### src/rtl/adc_scan_pkg.sv
// Shared constants for the ADC scan sequencer: state encoding, channel count,
// controller WD/RDL field positions and the averaging depth.
package adc_scan_pkg;

  localparam int unsigned NCHAN     = 32;
  localparam int unsigned CH_W      = $clog2(NCHAN);
  localparam int unsigned AVG_COUNT = 4;

  localparam logic [CH_W-1:0] LAST_CH = CH_W'(NCHAN - 1);

  // WD command byte: {3'b000, device, input}
  localparam int unsigned WD_DEV_MSB = 4;
  localparam int unsigned WD_DEV_LSB = 3;
  localparam int unsigned WD_IN_MSB  = 2;
  localparam int unsigned WD_IN_LSB  = 0;

  // RDL status byte: {result[3:0], 0, channel, busy}
  localparam int unsigned RDL_BUSY_BIT = 0;
  localparam int unsigned RDL_RES_MSB  = 7;
  localparam int unsigned RDL_RES_LSB  = 4;

  // Scan FSM encoding
  localparam logic [2:0] StIdle  = 3'd0;
  localparam logic [2:0] StFind  = 3'd1;
  localparam logic [2:0] StIssue = 3'd2;
  localparam logic [2:0] StArm   = 3'd3;
  localparam logic [2:0] StWaitb = 3'd4;
  localparam logic [2:0] StStore = 3'd5;
  localparam logic [2:0] StGap   = 3'd6;

  // Build the convert command byte for a flat channel number.
  function automatic logic [7:0] wd_encode(input logic [CH_W-1:0] ch);
    logic [7:0] wd;
    wd = '0;
    wd[WD_DEV_MSB:WD_DEV_LSB] = ch[4:3];
    wd[WD_IN_MSB:WD_IN_LSB]   = ch[2:0];
    return wd;
  endfunction

endpackage

### src/rtl/adc_result_regfile.sv
// 32 x 12-bit conversion result store: one synchronous write port, one
// combinational read port, all entries cleared by RESET.
module adc_result_regfile
  import adc_scan_pkg::*;
(
  input  logic            CLK,
  input  logic            RESET,
  input  logic            we,
  input  logic [CH_W-1:0] waddr,
  input  logic [11:0]     wdata,
  input  logic [CH_W-1:0] raddr,
  output logic [11:0]     rdata
);

  logic [11:0] mem_q [NCHAN];

  // Result storage with asynchronous clear
  always_ff @(posedge CLK or posedge RESET) begin
    if (RESET) begin
      for (int i = 0; i < NCHAN; i++) begin
        mem_q[i] <= '0;
      end
    end else if (we) begin
      mem_q[waddr] <= wdata;
    end
  end

  // Asynchronous read for the CPU
  always_comb begin
    rdata = mem_q[raddr];
  end

endmodule

### src/rtl/adc_scan_sequencer.sv
// Autonomous channel-mask scan engine in front of the MAX1202 SPI controller.
// Issues one convert per enabled channel, polls busy, stores 12-bit results.
// Optional feature: define ADC_SCAN_AVG_EN to convert each channel AVG_COUNT
// times and store the mean of the 14-bit sum.
module adc_scan_sequencer
  import adc_scan_pkg::*;
#(
  parameter int unsigned GAP_CYCLES = 4
) (
  input  logic             CLK,
  input  logic             RESET,
  input  logic             START,
  input  logic             CONT,
  input  logic [NCHAN-1:0] MASK,
  output logic             BUSY,
  output logic             DONE,
  output logic [NCHAN-1:0] VALID,
  output logic             DWE,
  output logic [7:0]       WD,
  input  logic [7:0]       RDH,
  input  logic [7:0]       RDL,
  input  logic [CH_W-1:0]  RADDR,
  output logic [11:0]      RDATA
);

  // GAP lasts GAP_CYCLES cycles: load N-1 and leave on zero
  localparam logic [3:0] GapLoad = 4'(GAP_CYCLES - 1);

  logic [2:0]       state_q, state_d;
  logic [CH_W-1:0]  ch_q, ch_d;
  logic [NCHAN-1:0] mask_q, mask_d;
  logic [3:0]       gap_q, gap_d;
  logic [NCHAN-1:0] valid_q, valid_d;
  logic [7:0]       wd_q, wd_d;
  logic             busy_q, done_q, done_d, dwe_q;
  logic             rf_we;
  logic [11:0]      rf_wdata;
  logic [11:0]      result;
  logic             unused_rdl;

  assign result     = {RDH, RDL[RDL_RES_MSB:RDL_RES_LSB]};
  assign unused_rdl = ^RDL[RDL_RES_LSB-1:RDL_BUSY_BIT+1];

`ifdef ADC_SCAN_AVG_EN
  logic [1:0]  avg_q, avg_d;
  logic [13:0] acc_q, acc_d, acc_sum;
  logic        unused_acc;

  assign acc_sum    = acc_q + {2'b00, result};
  assign unused_acc = ^acc_sum[1:0];

  // Accumulator and conversion count for the current channel
  always_ff @(posedge CLK or posedge RESET) begin
    if (RESET) begin
      avg_q <= '0;
      acc_q <= '0;
    end else begin
      avg_q <= avg_d;
      acc_q <= acc_d;
    end
  end
`endif

  // Next-state and datapath decisions for the scan FSM
  always_comb begin
    state_d  = state_q;
    ch_d     = ch_q;
    mask_d   = mask_q;
    gap_d    = gap_q;
    valid_d  = valid_q;
    wd_d     = wd_q;
    done_d   = 1'b0;
    rf_we    = 1'b0;
    rf_wdata = result;
`ifdef ADC_SCAN_AVG_EN
    avg_d    = avg_q;
    acc_d    = acc_q;
`endif
    case (state_q)
      StIdle: begin
        // A restart after DONE is gated by CONT; START while busy never reaches here
        if (START || (CONT && done_q)) begin
          mask_d  = MASK;
          valid_d = '0;
          ch_d    = '0;
          state_d = StFind;
`ifdef ADC_SCAN_AVG_EN
          avg_d   = '0;
          acc_d   = '0;
`endif
        end
      end
      StFind: begin
        if (mask_q[ch_q]) begin
          wd_d    = wd_encode(ch_q);
          state_d = StIssue;
        end else if (ch_q == LAST_CH) begin
          done_d  = 1'b1;
          state_d = StIdle;
        end else begin
          ch_d = ch_q + 1'b1;
        end
      end
      StIssue: state_d = StArm;
      // Controller needs a cycle before busy is meaningful
      StArm:   state_d = StWaitb;
      StWaitb: begin
        if (!RDL[RDL_BUSY_BIT]) begin
          state_d = StStore;
        end
      end
      StStore: begin
`ifdef ADC_SCAN_AVG_EN
        if (avg_q != 2'(AVG_COUNT - 1)) begin
          // More conversions of the same channel; FIND re-selects it
          acc_d   = acc_sum;
          avg_d   = avg_q + 1'b1;
          gap_d   = GapLoad;
          state_d = StGap;
        end else begin
          rf_we         = 1'b1;
          rf_wdata      = acc_sum[13:2];
          valid_d[ch_q] = 1'b1;
          acc_d         = '0;
          avg_d         = '0;
          if (ch_q == LAST_CH) begin
            done_d  = 1'b1;
            state_d = StIdle;
          end else begin
            ch_d    = ch_q + 1'b1;
            gap_d   = GapLoad;
            state_d = StGap;
          end
        end
`else
        rf_we         = 1'b1;
        valid_d[ch_q] = 1'b1;
        if (ch_q == LAST_CH) begin
          done_d  = 1'b1;
          state_d = StIdle;
        end else begin
          ch_d    = ch_q + 1'b1;
          gap_d   = GapLoad;
          state_d = StGap;
        end
`endif
      end
      StGap: begin
        if (gap_q == '0) begin
          state_d = StFind;
        end else begin
          gap_d = gap_q - 1'b1;
        end
      end
      default: state_d = StIdle;
    endcase
  end

  // Scan state and registered outputs
  always_ff @(posedge CLK or posedge RESET) begin
    if (RESET) begin
      state_q <= StIdle;
      ch_q    <= '0;
      mask_q  <= '0;
      gap_q   <= '0;
      valid_q <= '0;
      wd_q    <= '0;
      busy_q  <= 1'b0;
      done_q  <= 1'b0;
      dwe_q   <= 1'b0;
    end else begin
      state_q <= state_d;
      ch_q    <= ch_d;
      mask_q  <= mask_d;
      gap_q   <= gap_d;
      valid_q <= valid_d;
      wd_q    <= wd_d;
      busy_q  <= (state_d != StIdle);
      done_q  <= done_d;
      dwe_q   <= (state_d == StIssue);
    end
  end

  assign BUSY  = busy_q;
  assign DONE  = done_q;
  assign VALID = valid_q;
  assign DWE   = dwe_q;
  assign WD    = wd_q;

  adc_result_regfile u_regfile (
    .CLK   (CLK),
    .RESET (RESET),
    .we    (rf_we),
    .waddr (ch_q),
    .wdata (rf_wdata),
    .raddr (RADDR),
    .rdata (RDATA)
  );

endmodule

### config.mk
export PLATFORM = asap7
export DESIGN_NAME = adc_scan_sequencer
export DESIGN_NICKNAME = d
export VERILOG_FILES = /design/src/rtl/adc_scan_pkg.sv /design/src/rtl/adc_result_regfile.sv /design/src/rtl/adc_scan_sequencer.sv
export SDC_FILE = /design/constraint.sdc
export NUM_CORES = 1
export LEC_CHECK = 0
export BUFFER_PORTS_ARGS = -buffer_cell BUFx2_ASAP7_75t_R
export CORE_ASPECT_RATIO = 1.5
export CORE_MARGIN = 1
export CORE_UTILIZATION = 40
export CORNER = WC
export DETAILED_ROUTE_END_ITERATION = 7
export SLEW_MARGIN = 20
export SYNTH_ARGS = -nofsm -noshare
export SYNTH_HDL_FRONTEND = slang
export SYNTH_SLANG_ARGS = --single-unit
### constraint.sdc
# times in ps, capacitances in fF
create_clock -name CLK -period 3510 [get_ports CLK]
set_input_delay 526.5 -clock CLK [delete_from_list [all_inputs] [get_ports CLK]]
set_output_delay 526.5 -clock CLK [all_outputs]
set_load 0.5 [all_outputs]
==> impl_metrics.tcl, run 1 <==
set metrics [dict create \
    wire_per_inst_um 2.73 \
    fmax_ghz 0.598 \
    dpl.hpwl_mm 5.51 \
    status "finished, final reports clean" \
    post-cts-setup-buffer-count 0 \
    nFillCells 4503 \
    ys.flop_type "DFFASRHQNx1" \
    avgSynthCellArea_um2 0.140 \
    worstSetupPathType "input port to primary output" \
    hold_path_depth 1 \
    rsz0062_at_grt "false" \
    cp_data_arrival_time_ps 1146 \
    synth_top_area_share_pct 49.0 \
    synthCells 2590 \
    start_util_pct 40.3 \
    cts_root_buffer "BUFx8" \
    setup-tns-final_ps 0 \
    io_buffers 105 \
    cts_buffers 26 \
    hp-class "flip-flop to flip-flop" \
    fin_skew_ps 16.8 \
    hold_violations 0 \
    die_y_um 38.9 \
    ys_warn_count 1 \
    r2r-start "state_q[2]$_DFF_PP0_" \
    power.density_mw_per_mm2 882 \
    critical_path_peak_fanout 54 \
    m3WireLength_mm 4.83 \
    wl_m4_um 772 \
    endpoint_kind "primary output" \
    stdcell_area_um2 398 \
    worstPathRequired_ps 2984 \
    place_congestion 0.571 \
    vdd_ir_drop_max_uv 362 \
    leakage_nw 4130 \
    dpl-instance-area_um2 384 \
    grt_max_degree 89 \
    grt_pass1_wl_mm 13.4 \
    reg2reg_setup_slack_ps 2733 \
    ios 112 \
    instances_no_fill 3285 \
    drt_iter0_drc 686 \
    cts_sinks 468 \
    fin_hold_ws_ps 82.0 \
    worst_pin_slew_ps 262 \
    synth-seq-area-share_pct 49.0 \
    yosys.cell_types.count 29 \
    fin_crit_sh_pct 47.6 \
    drive_gt1_share_pct 29.9 \
    die_area_mm2 0.00103 \
    std_cell_rows 136 \
    crit_chain "BUFx3 -> INVx4 -> BUFx2 -> OA211x2 -> OR3x1 -> AND3x1 -> OR3x1 -> OA21x2 -> BUFx2" \
    clkTransAtPathRegs_ps 24 \
    synthArstFlopShare_pct 100 \
    relSlewSlack_pct 18.2 \
    dp_cells 3231 \
    drtPass1Iterations 4 \
    yosys_register_bits 468 \
    yosysTopAreaCell "DFFASRHQNx1" \
    drc 0 \
    drv_slew 0 \
    top_layer "M7" \
    vias 25600 \
    grt_pass1_vias 23300 \
    wl_m2_mm 3.17 \
    cp_slowest_cell "BUFx2" \
    cp-start-kind "input port" \
    worstHoldEndpoint "VALID[6]$_DFFE_PP0P_" \
    synth_area_um2 362 \
    final_antenna_net_count 0 \
    viasPerCell 7.79 \
    cap_violations 0 \
    critPathMaxStageDelay_ps 133 \
    core_um2 900 \
    grt-ovfl-total 0 \
    reg2regPathDepth 6 \
    die_w_um 26.6 \
    tritoncts "built" \
    grt_usage_pct 10.2 \
    min_from "VALID[6]$_DFFE_PP0P_" \
    antenna_cells 0 \
    area_delta_synth_final_pct 9.74 \
    fin_nets 3052 \
    cts.repair.resized 0 \
    htree_num_levels 1 \
    routed_wl_mm 8.96 \
    clockBufferDepth 3 \
    setup-violations-final 0 \
    yosys-top-cells-area "DFFASRHQNx1, OA21x2, NAND2x1, OA211x2, BUFx2" \
    rr_endpoint "u_regfile.mem_q[181]$_DFFE_PP0P_" \
    postCtsHoldBufs 0 \
    clkLatencyLatePin_ps 146 \
    finalCriticalPeriod_ps 1672 \
]
-- power by group --
part / internal (mW) / switching, mW / total, mW
registers: 0.121 / 0.0136 / 0.136
clock network: 0.0514 / 0.0427 / 0.0944
logic: 0.0614 / 0.0562 / 0.121
-- worst max-delay path: cells and delay by family --
| family | cells | cell delay [ps] |
|---|---|---|
| buffers and inverters | 4 | 300 |
| and+or+nand+nor | 3 | 151 |
| AOI/OAI and AO/OA | 2 | 145 |
-- state kept, by name, indices dropped and copies added (netlist names) --
name             cells
u_regfile.mem_q    384
VALID               32
mask_q              32
WD                   5
ch_q                 5
gap_q                4
state_q              3
BUSY                 1
DONE                 1
DWE                  1
-- cells in the mapped netlist (10+ instances only) --
library cell / count
AND2x2: 13
AND3x1: 48
AO21x1: 203
AO32x1: 10
BUFx2: 251
DFFASRHQNx1: 468
INVx1: 263
NAND2x1: 481
NOR2x1: 17
OA211x2: 197
OA21x2: 457
OAI21x1: 23
OR3x1: 110
OR4x1: 10
-- metrics by stage --
stage	utilization (%)	worst slack [ps]	power, mW
after floorplan	-	686	0.244
after global placement	42.7	1845	0.256
after detailed placement	42.7	1844	0.257
after CTS	43.9	1843	0.351
after global routing	44.2	1823	0.363
final	44.2	1838	0.351
-- worst max path at each step --
stage,cells past startpoint,endpoint,from
floorplan,1,BUSY$_DFF_PP0_,RESET
global placement,9,RDATA[0],RADDR[0]
detailed placement,9,RDATA[0],RADDR[0]
CTS,9,RDATA[0],RADDR[0]
global route,9,RDATA[0],RADDR[0]
finish,9,RDATA[0],RADDR[0]
-- kinds of logic (layout without fill, tap and decap cells) --
logic type	Yosys count	count (layout)	synth area share, %
AO/OA/AOI/OAI	900	900	25.6
XOR/XNOR	2	2	0.0885
buffers and inverters	527	481	8.57
flip-flops	468	468	49.0
other	2	471	0.0241
AND/OR/NAND/NOR	691	691	16.8
-- layout by cell type (no fill, tap or decap), drive strengths merged --
cell	instances
OAI22	2
TIELO	3
TIEHI	468
OR2	9
OA21	457
OR3	110
NAND2	482
NOR3	2
AND2	13
AND3	48
AOI21	3
OA211	197
NOR2	17
OR4	10
AO21	203
XOR2	1
AO32	10
BUF	214
DFFASRHQN	468
INV	267
XNOR2	1
OAI21	23
OA31	2
AO221	3
-- per-layer routing --
metal,GRT usage [%],vias to the layer above
M1,-,8903
M2,23.2,15100
M3,23.2,1501
M4,1.42,117
M5,1.65,6
M6,0,2
M7,0,-
-- layout make-up --
class                           instances  area [µm²]  area share [%]
Sequential cell                       468         177            44.6
Multi-Input combinational cell       1593         154            38.7
Tie cell                              471        20.6            5.18
Timing Repair Buffer                  170        14.9            3.76
Inverter                              265        11.8            2.95
Clock buffer                           44        11.0            2.77
Tap cell                              272        7.93            1.99
Clock inverter                          2       0.190          0.0477
Power figures use the tool's default switching activity.
==> run 2: changes to the inputs <==
- ABC_AREA: not set -> 1
- clock period: 3510 -> 1620 ps (I/O delays scaled with it)
==> impl_metrics.tcl, run 2 <==
set metrics [dict create \
    status "finished, final reports clean" \
    grt_usage_pct 10.1 \
    hold_violations 0 \
    place_congestion 0.555 \
    synth_top_area_share_pct 47.8 \
    critPathMaxStageDelay_ps 119 \
    grt_pass1_vias 23100 \
    hold_path_depth 1 \
    yosysTopAreaCell "DFFASRHQNx1" \
    endpoint_kind "primary output" \
    post-cts-setup-buffer-count 0 \
    vias 25000 \
    synthArstFlopShare_pct 100 \
    cts_root_buffer "BUFx8" \
    setup-tns-final_ps 0 \
    drt_iter0_drc 628 \
    die_y_um 39.3 \
    cts.repair.resized 0 \
    critical_path_peak_fanout 64 \
    cp-start-kind "input port" \
    yosys-top-cells-count "AO21x1, DFFASRHQNx1, NOR2x1" \
    antenna_cells 0 \
    largest_reg_flops 384 \
    dpl.hpwl_mm 5.71 \
    grt_pass1_wl_mm 13.5 \
    ys.flop_type "DFFASRHQNx1" \
    ys_warn_count 1 \
    viasPerCell 7.52 \
    ios 112 \
    die_w_um 26.9 \
    synth_area_um2 371 \
    clockBufferDepth 3 \
    clkTransAtPathRegs_ps 24 \
    synthMostInstantiatedCell "AO21x1" \
    power.density_mw_per_mm2 1500 \
    fin_nets 3094 \
    std_cell_rows 137 \
    avgSynthCellArea_um2 0.143 \
    io_buffers 105 \
    yosys-top-cells-area "DFFASRHQNx1, AO21x1, NOR2x1, AOI21x1, AOI211x1" \
    reg2regPathDepth 7 \
    drtPass1Iterations 4 \
    wl_m2_mm 3.21 \
    cp.depth 12 \
    area_delta_synth_final_pct 9.62 \
    fin_crit_sh_pct 68.2 \
    layout.cells.most_common_list "AO21x1, DFFASRHQNx1, TIEHIx1" \
    ff_latch_area_um2 177 \
    drive_gt1_share_pct 9.88 \
    drv_slew 0 \
    crit_chain "BUFx8 -> BUFx5 -> BUFx2 -> BUFx10 -> BUFx10 -> AO21x1 -> AOI21x1 -> AOI211x1 -> AOI211x1 -> OAI21x1 -> NAND2x1 -> BUFx2" \
    m3WireLength_mm 4.84 \
    cap_violations 0 \
    postCtsHoldBufs 0 \
    cts_buffers 26 \
    rsz0062_at_grt "false" \
    worstPathRequired_ps 1377 \
    final_antenna_net_count 0 \
    tritoncts "built" \
    clkLatencyLatePin_ps 144 \
    cp_data_arrival_time_ps 862 \
    crit_family "buffers and inverters" \
    top_register "u_regfile.mem_q" \
    setup-violations-final 0 \
    worstSetupPathType "input port to primary output" \
    yosys_register_bits 468 \
    fmax_ghz 0.905 \
    cts_sinks 468 \
    grt-ovfl-total 0 \
    core_um2 917 \
    cp_slowest_cell "BUFx5" \
    fin_skew_ps 14.9 \
    routed_wl_mm 8.91 \
    hp-class "flip-flop to flip-flop" \
    htree_num_levels 1 \
    power.total_mw 0.612 \
    synth-seq-area-share_pct 47.8 \
    fin_hold_ws_ps 84.0 \
    final_common_cell "AO21x1" \
    die_area_mm2 0.00106 \
    wire_per_inst_um 2.68 \
    cp_num_buf_inv 6 \
    vdd_ir_drop_max_uv 621 \
    wl_m4_um 734 \
    grt_max_degree 80 \
    worst_pin_slew_ps 289 \
    synthCells 2602 \
    yosys.cell_types.count 32 \
    drc 0 \
    relSlewSlack_pct 9.55 \
    nFillCells 4507 \
    multi_input_area_um2 164 \
    start_util_pct 40.4 \
    leakage_nw 4010 \
    finalCriticalPeriod_ps 1105 \
]
## run 2: cell types whose count changed after synthesis, moves of 70 or more
cell	before	now
BUFx2	251	181
NAND2x1	481	57
NOR2x1	17	454
OA211x2	197	0
AOI211x1	0	93
AOI21x1	3	168
AO21x1	203	625
OA21x2	457	23
OR3x1	110	7
## run 2: where the power goes
| group | switching, mW | total [mW] | leakage [nW] | internal, mW |
|---|---|---|---|---|
| registers | 0.0214 | 0.230 | 893 | 0.208 |
| clock network | 0.0939 | 0.200 | 230 | 0.106 |
| logic | 0.111 | 0.181 | 2880 | 0.0670 |
## run 2: path summary, 6_finish.rpt
path                       slack (ps)                          endpoint             startpoint
min in group asynchronous         126              VALID[7]$_DFFE_PP0P_                  RESET
max in group asynchronous        1092  u_regfile.mem_q[132]$_DFFE_PP0P_                  RESET
hold reg to reg                    84             VALID[10]$_DFFE_PP0P_  VALID[10]$_DFFE_PP0P_
setup reg to reg                  864  u_regfile.mem_q[364]$_DFFE_PP0P_    ch_q[1]$_DFFE_PP0P_
setup / recovery                  515                         RDATA[10]               RADDR[0]
hold / removal                     84             VALID[10]$_DFFE_PP0P_  VALID[10]$_DFFE_PP0P_
## run 2: metrics by stage
stage	cell area (µm²)	utilization (%)	instances	setup WS, ps
floorplan	391	-	3071	241
global placement	393	42.9	3271	508
detailed placement	393	42.9	3273	503
CTS	404	44.1	3320	503
global route	406	44.3	3330	496
finish	406	44.3	3330	515
## run 2: layout make-up
type	count	area share (%)
tie	471	5.07
tap	274	1.97
clock buffer	40	2.55
clock inverter	7	0.140
timing repair buffer	157	3.45
multi-input combinational	1663	40.3
sequential	468	43.6
inverter	250	2.87
## run 2: layer usage
metal	track usage, %	part of all wire, %
M7	0	0
M3	23.1	54
M4	1.45	8.2
M5	1.25	1.4
M6	0	0
M2	22.7	36
## run 2: cell families (layout without fill, tap and decap cells)
family          Yosys count  after routing  share of synthesized area [%]
compound gates          976            976                           27.2
simple gates            685            685                           16.9
xor+xnor                  2              2                         0.0865
buf+inv                 469            454                           7.95
other cells               2            471                         0.0236
flops                   468            468                           47.8
